$ cat src/rtl/d_debounce.sv
// Debounces an asynchronous level: two-flop synchronizer, then a qualifier that
// accepts a new level only after STABLE consecutive identical synchronized samples.
module d_debounce #(
    parameter int STABLE = 4
) (
    input  logic       clk,
    input  logic       reset,
    input  logic       din,
    output logic       dout,
    output logic       rise,
    output logic       fall,
    output logic       busy,
    output logic [1:0] dbg_state
);

    localparam int CW = $clog2(STABLE + 1);
    localparam logic [CW-1:0] CNT_LAST = CW'(STABLE - 1);
    localparam logic [CW-1:0] CNT_ONE  = CW'(1);

    typedef enum logic [1:0] {
        LOW     = 2'd0,
        WAIT_HI = 2'd1,
        HIGH    = 2'd2,
        WAIT_LO = 2'd3
    } state_t;

    state_t        state, state_nxt;
    logic [CW-1:0] cnt, cnt_nxt;
    logic          sync0, sync1;
    logic          dout_nxt, rise_nxt, fall_nxt, busy_nxt;

    // Only sync1 feeds the qualifier; sync0 may be metastable.
    always_ff @(posedge clk or negedge reset) begin
        if (!reset) begin
            sync0 <= 1'b0;
            sync1 <= 1'b0;
        end else begin
            sync0 <= din;
            sync1 <= sync0;
        end
    end

    always_ff @(posedge clk or negedge reset) begin
        if (!reset) begin
            state <= LOW;
            cnt   <= '0;
            dout  <= 1'b0;
            rise  <= 1'b0;
            fall  <= 1'b0;
            busy  <= 1'b0;
        end else begin
            state <= state_nxt;
            cnt   <= cnt_nxt;
            dout  <= dout_nxt;
            rise  <= rise_nxt;
            fall  <= fall_nxt;
            busy  <= busy_nxt;
        end
    end

    // cnt holds the number of consecutive sync1 samples that differ from dout.
    always_comb begin
        state_nxt = state;
        cnt_nxt   = cnt;
        rise_nxt  = 1'b0;
        fall_nxt  = 1'b0;
        case (state)
            LOW: begin
                cnt_nxt = '0;
                if (sync1) begin
                    state_nxt = WAIT_HI;
                    cnt_nxt   = CNT_ONE;
                end
            end
            WAIT_HI: begin
                if (!sync1) begin
                    state_nxt = LOW;
                    cnt_nxt   = '0;
                end else if (cnt == CNT_LAST) begin
                    state_nxt = HIGH;
                    cnt_nxt   = '0;
                    rise_nxt  = 1'b1;
                end else begin
                    cnt_nxt = cnt + CNT_ONE;
                end
            end
            HIGH: begin
                cnt_nxt = '0;
                if (!sync1) begin
                    state_nxt = WAIT_LO;
                    cnt_nxt   = CNT_ONE;
                end
            end
            WAIT_LO: begin
                if (sync1) begin
                    state_nxt = HIGH;
                    cnt_nxt   = '0;
                end else if (cnt == CNT_LAST) begin
                    state_nxt = LOW;
                    cnt_nxt   = '0;
                    fall_nxt  = 1'b1;
                end else begin
                    cnt_nxt = cnt + CNT_ONE;
                end
            end
            default: begin
                state_nxt = LOW;
                cnt_nxt   = '0;
            end
        endcase
        dout_nxt = (state_nxt == HIGH) || (state_nxt == WAIT_LO);
        busy_nxt = (state_nxt == WAIT_HI) || (state_nxt == WAIT_LO);
    end

    assign dbg_state = state;

endmodule

$ cat config.mk
export PLATFORM = asap7
export DESIGN_NAME = d_debounce
export DESIGN_NICKNAME = d
export VERILOG_FILES = /design/src/rtl/d_debounce.sv
export SDC_FILE = /design/constraint.sdc
export NUM_CORES = 1
export LEC_CHECK = 0
export BUFFER_PORTS_ARGS = -buffer_cell BUFx2_ASAP7_75t_R
export CORE_AREA = 1.2 1.2 5.3 5.5
export CORNER = TC
export DETAILED_ROUTE_END_ITERATION = 12
export DIE_AREA = 0 0 6.5 6.7
export SLEW_MARGIN = 20
export SYNTH_ARGS = -nofsm -noshare
export SYNTH_HDL_FRONTEND = slang
export SYNTH_SLANG_ARGS = --single-unit
$ cat constraint.sdc
# times in ps, capacitances in fF
create_clock -name clk -period 500 [get_ports clk]
set_clock_uncertainty 10 [all_clocks]
set_input_delay 75 -clock clk [delete_from_list [all_inputs] [get_ports clk]]
set_output_delay 75 -clock clk [all_outputs]
set_load 0.5 [all_outputs]
Word level (Yosys, flattened, before mapping)
Index checks and enable logic that the tools add are counted.
{"block": "totals", "reg_bits": 11, "input_bits": 3}
{"block": "classes", "add_sub_neg": 1, "eq_ne": 7, "muxes": 18, "reduce_logical": 3}
{"op": "2-bit 2-to-1 mux", "count": 6}
{"op": "3-bit case mux with 4 select lines", "count": 1}
{"op": "3-bit 2-to-1 mux", "count": 3}
{"op": "2-bit == test (second input constant)", "count": 4}
{"op": "2-bit case mux with 4 select lines", "count": 1}
{"op": "1-bit 2-to-1 mux", "count": 7}
{"op": "2-bit by 1-bit == test with 1-bit output (second input constant)", "count": 2}
{"op": "3-bit by 1-bit adder with 3-bit output (second input constant)", "count": 1}
{"op": "3-bit by 2-bit == test with 1-bit output (second input constant)", "count": 1}
{"op": "2-bit logical NOT", "count": 1}
{"op": "1-bit logical OR", "count": 2}

Depth between registers and ports, before layout
Gate-level depths: netlist (run 1).
{"block": "logic_depth", "depth_word": 6, "mapped_depth": 3}

Worst setup path after synthesis (run 1)
Ideal clock, no wire load.
{"block": "synth_timing", "kind": "reg2out", "from": "register, netlist name dout", "to": "output dbg_state[1]", "arrival_time_ps": 113.2, "t_required_ps": 415.0, "path_slack_ps": 301.8, "stages_incl_launch_ff": 3, "path_cell_list": "DFFASRHQNx1 INVx1 BUFx2"}
{"item": "end, declared", "line_no": "13", "source": "output logic [1:0] dbg_state"}

==> results.py, run 1 <==
metrics = {
    "logic_synthesis": {
        "yosysSeqAreaShare_pct": 60.9,
        "yosys_warnings": 1,
        "syn_area_um2": 5.60,
        "synth_cells": 34,
        "ys_ff_latch": 9,
        "synth_cell_types": 16,
        "syn_area_per_cell_um2": 0.165,
    },
    "clock_tree": {
        "clk_pin_slew_ps": 19,
        "root_buffer": "BUFx2",
        "cts.sinks": 9,
        "cts_resized": 0,
        "clk_path_buf_depth": 2,
        "numCtsBuffers": 3,
        "clk_latency_ps": 39,
        "cts_setup_buffers": 0,
        "cts_hold_buf": 0,
        "cts_tree": "done",
        "htree_levels": 1,
    },
    "status": {
        "status": "completed",
    },
    "floorplan": {
        "row_count": 15,
        "start_util_pct": 34.1,
        "die_w_um": 6.50,
        "die_h_um": 6.70,
        "core_um2": 16.4,
        "io_pins": 9,
        "dieArea_um2": 43.6,
    },
    "setup_path": {
        "worstPathCellList": "INVx1 > BUFx2",
        "cp_slowest_stage_delay_ps": 76,
        "crit_path_end_kind": "output pin",
        "worst_path_max_delay_cell": "DFFASRHQNx1",
        "required_ps": 415,
        "cp.arrival_ps": 162,
        "path_max_fanout": 4,
        "critPathLaunchType": "flip-flop",
        "cp_top_family": "flip-flops",
        "path_buf_inv": 2,
        "critPathKind": "flip-flop to output pin",
    },
    "timing": {
        "tns_ps": 0,
        "hold_viol": 0,
        "period_share_pct": 49.4,
        "final.min_clock_period_ps": 247,
        "slew_viol_final": 0,
        "setup_viol": 0,
        "relSlewSlack_pct": 81.4,
        "fin_ws_ps": 253,
        "worstMarginPinSlew_ps": 59.4,
        "max_freq_mhz": 4050,
        "rsz0062_at_grt": "false",
    },
    "routing": {
        "wl_m2_um": 26,
        "m3_length_um": 38,
        "num_vias": 351,
        "ant_nets": 0,
        "wl_per_cell_um": 0.976,
        "via_per_inst": 4.28,
        "top_layer": "M5",
        "wl_m4_um": 8,
        "drtIter0Drc": 0,
        "drc": 0,
        "totalWireLength_um": 80,
        "firstDrtPassIters": 1,
    },
    "run": {
        "maxCapViolCount": 0,
    },
    "placement": {
        "port-buffer-count": 8,
        "dp_hpwl_um": 63.3,
        "place_area_um2": 7.26,
        "post-place-ws_ps": 297,
        "place_congestion": 0.451,
    },
    "layout": {
        "n_antenna_cell": 0,
        "final_cell_mix": "BUFx2, DFFASRHQNx1, TIEHIx1",
        "final_common_cell": "BUFx2",
        "final_area_um2": 7.55,
        "final_util_pct": 46.0,
        "nets": 56,
        "areaGrowthSynthToFinish_pct": 34.9,
        "drive_above_1_share_pct": 44.2,
        "fillers": 92,
    },
    "pwr": {
        "seqPwrFrac_pct": 44.7,
        "pwr-share-comb_pct": 33.7,
        "power_switching_share_pct": 35.3,
        "p_leak_nw": 4.34,
        "powerDensity_mw_per_mm2": 9680,
        "power.switching_uw": 25.8,
        "ir_drop_mv": 1.63,
        "p_clk_share_pct": 21.6,
        "internal_power_uw": 47.3,
    },
    "global_route": {
        "grt_pass1_vias": 333,
        "overflow": 0,
        "grt_pass1_wl_um": 131,
        "grt_max_degree": 10,
        "grt_use_total_pct": 2.62,
    },
    "min_path": {
        "hp-class": "input pin to async pin",
    },
}
[cell families after synthesis]
kind of cell	after synthesis	synth area share [%]
AO/OA/AOI/OAI	2	3.91
XOR/XNOR	2	5.99
buffers and inverters	10	9.11
flip-flops	9	60.9
other	1	0.781
AND/OR/NAND/NOR	10	19.3
[final timing paths]
kind	start	endpoint	slack, ps	depth (start not counted)
max	dout	dbg_state[1]	253	2
min	reset	rise	20	1
max reg2reg	cnt[0]	fall	313	3
min reg2reg	sync0	sync1	38	1
max in group asynchronous	reset	sync0	445	1
min in group clk	din	sync0	26	1
[area by class of cell]
type,count,area (µm²),share of cell area [%]
Clock buffer,4,0.292,3.86
Inverter,8,0.365,4.83
Tie cell,9,0.394,5.21
Sequential cell,9,3.41,45.2
Multi-Input combinational cell,14,1.63,21.6
Tap cell,30,0.875,11.6
Timing Repair Buffer,8,0.583,7.72
[stage by stage]
stage / hold WS [ps] / power [mW] / std cells
floorplan: 36.6 / 0.0521 / 42
CTS: 21.2 / 0.0734 / 82
global placement: 37.3 / 0.0579 / 78
finish: 19.9 / 0.0731 / 82
detailed placement: 38.4 / 0.0581 / 78
global route: 19.4 / 0.0760 / 82
[cell usage after synthesis]
cell type | instances | area, µm²
XOR2x2 | 1 | 0.160
DFFASRHQNx1 | 9 | 3.41
AND3x2 | 2 | 0.204
AND3x1 | 2 | 0.175
AOI21x1 | 1 | 0.117
INVx2 | 1 | 0.0583
AND4x2 | 2 | 0.233
OA21x2 | 1 | 0.102
OR2x4 | 1 | 0.117
XOR2x1 | 1 | 0.175
INVx1 | 7 | 0.306
NOR2x2 | 1 | 0.146
OR4x2 | 1 | 0.117
BUFx2 | 2 | 0.146
AND2x2 | 1 | 0.0875
TIEHIx1 | 1 | 0.0437
[state kept, by name, summed over array words and instances, names as in the netlist]
name and count:
dout 1, sync1 1, rise 1, sync0 1
cnt 3, fall 1, dbg_state 1
[power by group through the flow]
| stage | Combinational [mW] | Sequential (mW) | Clock [mW] |
|---|---|---|---|
| global route | 0.0263 | 0.0332 | 0.0165 |
| finish | 0.0246 | 0.0327 | 0.0158 |
| detailed placement | 0.0249 | 0.0332 | 0 |
| CTS | 0.0250 | 0.0327 | 0.0156 |
| global placement | 0.0247 | 0.0331 | 0 |
| floorplan | 0.0198 | 0.0323 | 0 |
[routing by layer]
layer,global-route usage (%),vias to the layer above
M5,2.47,0
M6,0,0
M1,-,127
M4,2.04,10
M7,0,-
M2,4.43,192
M3,4.34,22
No activity file was read; power rests on OpenSTA's default activity.
==> inputs of run 2 (changes only) <==
- clock period: 500 -> 240 ps (I/O delays scaled with it)
==> results.py, run 2 (same netlist as run 1, synthesis figures left out) <==
metrics = {
    "global_route": {
        "grt_max_degree": 10,
        "overflow": 0,
        "grt_use_total_pct": 2.78,
        "grt_pass1_wl_um": 139,
        "grt_pass1_vias": 348,
    },
    "setup_path": {
        "rr_worst_depth": 3,
        "cp.arrival_ps": 162,
        "ff2ff_setup_slack_ps": 57,
        "required_ps": 194,
        "critPathLaunch": "dout",
        "reg2reg_from": "cnt[0]",
        "worstPathCellList": "INVx1 > BUFx2",
        "crit_path_end_kind": "output pin",
        "cp_slowest_stage_delay_ps": 77,
        "r2r_end": "rise",
        "worst_path_max_delay_cell": "DFFASRHQNx1",
        "path_max_fanout": 4,
        "cp_top_family": "flip-flops",
        "path_buf_inv": 2,
        "critPathLaunchType": "flip-flop",
        "critPathKind": "flip-flop to output pin",
    },
    "layout": {
        "multi_input_area_um2": 1.63,
        "n_antenna_cell": 0,
        "registers.top_by_ff_count": "cnt",
        "nets": 59,
        "drive_above_1_share_pct": 47.3,
        "register_area_um2": 3.41,
        "final_cell_mix": "BUFx2, DFFASRHQNx1, TIEHIx1",
        "areaGrowthSynthToFinish_pct": 38.8,
        "fillers": 96,
        "largest_reg_flops": 3,
        "final_common_cell": "BUFx2",
    },
    "clock_tree": {
        "clk_path_buf_depth": 2,
        "cts_setup_buffers": 0,
        "clk_pin_slew_ps": 17,
        "cts_resized": 0,
        "cts_hold_buf": 3,
        "htree_levels": 1,
        "clk_latency_ps": 38,
        "cts_tree": "done",
        "root_buffer": "BUFx2",
        "numCtsBuffers": 3,
        "cts.sinks": 9,
    },
    "routing": {
        "drtIter0Drc": 7,
        "top_layer": "M5",
        "wl_m4_um": 6,
        "totalWireLength_um": 79,
        "drc": 0,
        "m3_length_um": 38,
        "ant_nets": 0,
        "wl_m2_um": 27,
        "num_vias": 351,
        "via_per_inst": 4.13,
        "firstDrtPassIters": 2,
        "wl_per_cell_um": 0.929,
    },
    "run": {
        "maxCapViolCount": 0,
    },
    "status": {
        "status": "completed",
    },
    "floorplan": {
        "die_w_um": 6.50,
        "start_util_pct": 34.1,
        "io_pins": 9,
        "dieArea_um2": 43.6,
        "die_h_um": 6.70,
        "row_count": 15,
        "core_um2": 16.4,
    },
    "timing": {
        "relSlewSlack_pct": 82.1,
        "fin_ws_ps": 31.9,
        "max_freq_mhz": 4800,
        "worstMarginPinSlew_ps": 57.3,
        "final.min_clock_period_ps": 208,
        "hold_viol": 0,
        "tns_ps": 0,
        "rsz0062_at_grt": "false",
        "setup_viol": 0,
        "period_share_pct": 86.7,
        "slew_viol_final": 0,
    },
    "pwr": {
        "p_leak_nw": 4.54,
        "powerDensity_mw_per_mm2": 19500,
        "p_total_uw": 152,
        "ir_drop_mv": 3.14,
    },
    "placement": {
        "post-place-ws_ps": 59.0,
        "port-buffer-count": 8,
        "place_congestion": 0.449,
        "dp_hpwl_um": 64.3,
    },
    "min_path": {
        "hold_depth": 2,
        "hp-class": "input pin to flip-flop",
        "min_to": "sync0",
        "min_from": "din",
    },
}
run 2: cell types whose count changed in the layout (fill, tap and decap cells not counted):
cell   delta
BUFx2     +3
run 2: where the power goes:
part	switching [mW]	total (mW)	internal (mW)	leakage, nW
combinational	0.0206	0.0521	0.0315	2.81
clock	0.0148	0.0316	0.0168	0.273
sequential	0.0172	0.0680	0.0508	1.46
total	0.0526	0.152	0.0992	4.54
run 2: worst max-delay path by stage:
stage | to | slack [ps] | cells past startpoint
floorplan | rise | 64 | 3
global placement | rise | 60 | 3
detailed placement | rise | 59 | 3
CTS | dout | 30 | 2
global route | dbg_state[1] | 23 | 2
finish | dout | 32 | 2
run 2: area by class of cell:
| type | instances | area share [%] |
|---|---|---|
| tap | 30 | 11.3 |
| sequential | 9 | 43.9 |
| timing repair buffer | 11 | 10.3 |
| multi-input combinational | 14 | 21.0 |
| clock buffer | 4 | 3.75 |
| inverter | 8 | 4.69 |
| tie | 9 | 5.07 |
run 2: metrics by stage:
step / cells / area [µm²] / hold WS [ps] / util [%]
after floorplan: 42 / 5.95 / 4.84 / -
after global placement: 78 / 7.26 / 27.5 / 44.3
after detailed placement: 78 / 7.26 / 28.0 / 44.3
after CTS: 85 / 7.77 / 3.07 / 47.4
after global routing: 85 / 7.77 / 1.30 / 47.4
final: 85 / 7.77 / 4.44 / 47.4
run 2: layer usage:
layer,vias to the layer above,track usage (%)
M4,9,1.75
M2,194,4.59
M6,0,0
M1,133,-
M3,15,5.11
M7,-,0
M5,0,2.47
run 2: worst reg2reg max path: cells and delay by family (launching register included):
family / cells / stage delay (ps)
flops: 1 / 81
simple gates: 3 / 76
==> inputs of run 3 (changes only) <==
- CORE_AREA: 1.2 1.2 5.3 5.5 -> 1 1 5.1 5.3
- DIE_AREA: 0 0 6.5 6.7 -> 0 0 6.1 6.3
- REMOVE_ABC_BUFFERS: not set -> 1
==> results.py, run 3 (same netlist as run 1, synthesis figures left out) <==
metrics = {
    "status": {
        "status": "completed",
    },
    "floorplan": {
        "die_h_um": 6.30,
        "row_count": 15,
        "die_w_um": 6.10,
        "core_um2": 16.4,
        "start_util_pct": 34.1,
        "dieArea_um2": 38.4,
        "io_pins": 9,
    },
    "timing": {
        "tns_ps": 0,
        "relSlewSlack_pct": 81.5,
        "rsz0062_at_grt": "false",
        "fin_ws_ps": 30.4,
        "hold_viol": 0,
        "slew_viol_final": 0,
        "fin_hold_ws_ps": 3.83,
        "worstMarginPinSlew_ps": 59.1,
        "final.min_clock_period_ps": 210,
        "period_share_pct": 87.3,
        "max_freq_mhz": 4770,
        "setup_viol": 0,
    },
    "setup_path": {
        "crit_path_end_kind": "output pin",
        "cp_slowest_stage_delay_ps": 81,
        "path_buf_inv": 2,
        "worst_path_max_delay_cell": "DFFASRHQNx1",
        "worstPathCellList": "INVx2 > BUFx2",
        "critPathKind": "flip-flop to output pin",
        "path_max_fanout": 4,
        "cp_top_family": "flip-flops",
        "critPathLaunchType": "flip-flop",
        "cp.arrival_ps": 164,
        "required_ps": 194,
    },
    "routing": {
        "wl_per_cell_um": 0.965,
        "firstDrtPassIters": 2,
        "num_vias": 348,
        "totalWireLength_um": 82,
        "ant_nets": 0,
        "drtIter0Drc": 1,
        "via_per_inst": 4.09,
        "drc": 0,
    },
    "clock_tree": {
        "cts_setup_buffers": 0,
        "cts.sinks": 9,
        "cts_tree": "done",
        "clk_path_buf_depth": 2,
        "clk_latency_ps": 39,
        "root_buffer": "BUFx2",
        "clk_pin_slew_ps": 18,
        "numCtsBuffers": 3,
        "htree_levels": 1,
    },
    "layout": {
        "largest_reg_flops": 3,
        "nets": 59,
        "register_area_um2": 3.41,
        "stdcell_count": 85,
        "registers.top_by_ff_count": "cnt",
        "fillers": 86,
        "n_antenna_cell": 0,
        "multi_input_area_um2": 1.63,
        "final_cell_mix": "BUFx2, DFFASRHQNx1, TIEHIx1",
        "final_util_pct": 47.4,
        "final_common_cell": "BUFx2",
        "areaGrowthSynthToFinish_pct": 38.8,
        "drive_above_1_share_pct": 47.3,
    },
    "placement": {
        "place_congestion": 0.457,
        "post-place-ws_ps": 57.3,
        "dp_hpwl_um": 64.4,
        "port-buffer-count": 8,
        "dp_cells": 78,
    },
    "global_route": {
        "grt_use_total_pct": 3.26,
        "grt_pass1_vias": 334,
        "overflow": 0,
        "grt_max_degree": 10,
        "grt_pass1_wl_um": 145,
    },
    "pwr": {
        "p_leak_nw": 4.54,
        "ir_drop_mv": 2.74,
        "powerDensity_mw_per_mm2": 19700,
    },
    "min_path": {
        "hp-class": "input pin to flip-flop",
    },
    "run": {
        "maxCapViolCount": 0,
    },
}
## run 3: layout make-up
type | count | share of cell area [%]
multi-input cells | 14 | 21.0
repair buffers | 11 | 10.3
tie cells | 9 | 5.07
inverters | 8 | 4.69
flip-flops and latches | 9 | 43.9
clock buffers | 4 | 3.75
well taps | 30 | 11.3
## run 3: timing repair
item	4_1_cts	5_1_grt
hold buffers	3	0
gates resized for setup	0	0
hold endpoints to repair	10	0
## run 3: worst register-to-register path, stage delays in order, from the launching register on
cell	delay [ps]
DFFASRHQNx1	81
NOR2x2	18
AND3x1	30
AND3x2	29
## run 3: path summary, 6_finish.rpt
path,from,end,slack (ps),cells after the start
setup / recovery,dbg_state[0],busy,30,2
hold / removal,din,sync0,4,2
setup reg to reg,cnt[0],rise,55,3
hold reg to reg,sync0,sync1,37,1
max in group asynchronous,reset,fall,191,3
min in group asynchronous,reset,cnt[1],13,3
## run 3: layer usage
metal  wire (µm)  track usage (%)
M2            27             6.26
M3            40             5.13
M4             9             2.18
M5             6             2.94
M6             0                0
M7             0                0
## run 3: through the flow
| stage | power [mW] | area, µm² |
|---|---|---|
| after floorplan | 0.104 | 5.80 |
| after global placement | 0.120 | 7.26 |
| after detailed placement | 0.121 | 7.26 |
| after CTS | 0.154 | 7.77 |
| after global routing | 0.160 | 7.77 |
| final | 0.153 | 7.77 |
## run 3: power breakdown
part           leakage (nW)  switching, mW  internal [mW]
Clock                 0.273         0.0155         0.0168
Sequential             1.46         0.0174         0.0508
Combinational          2.81         0.0210         0.0316
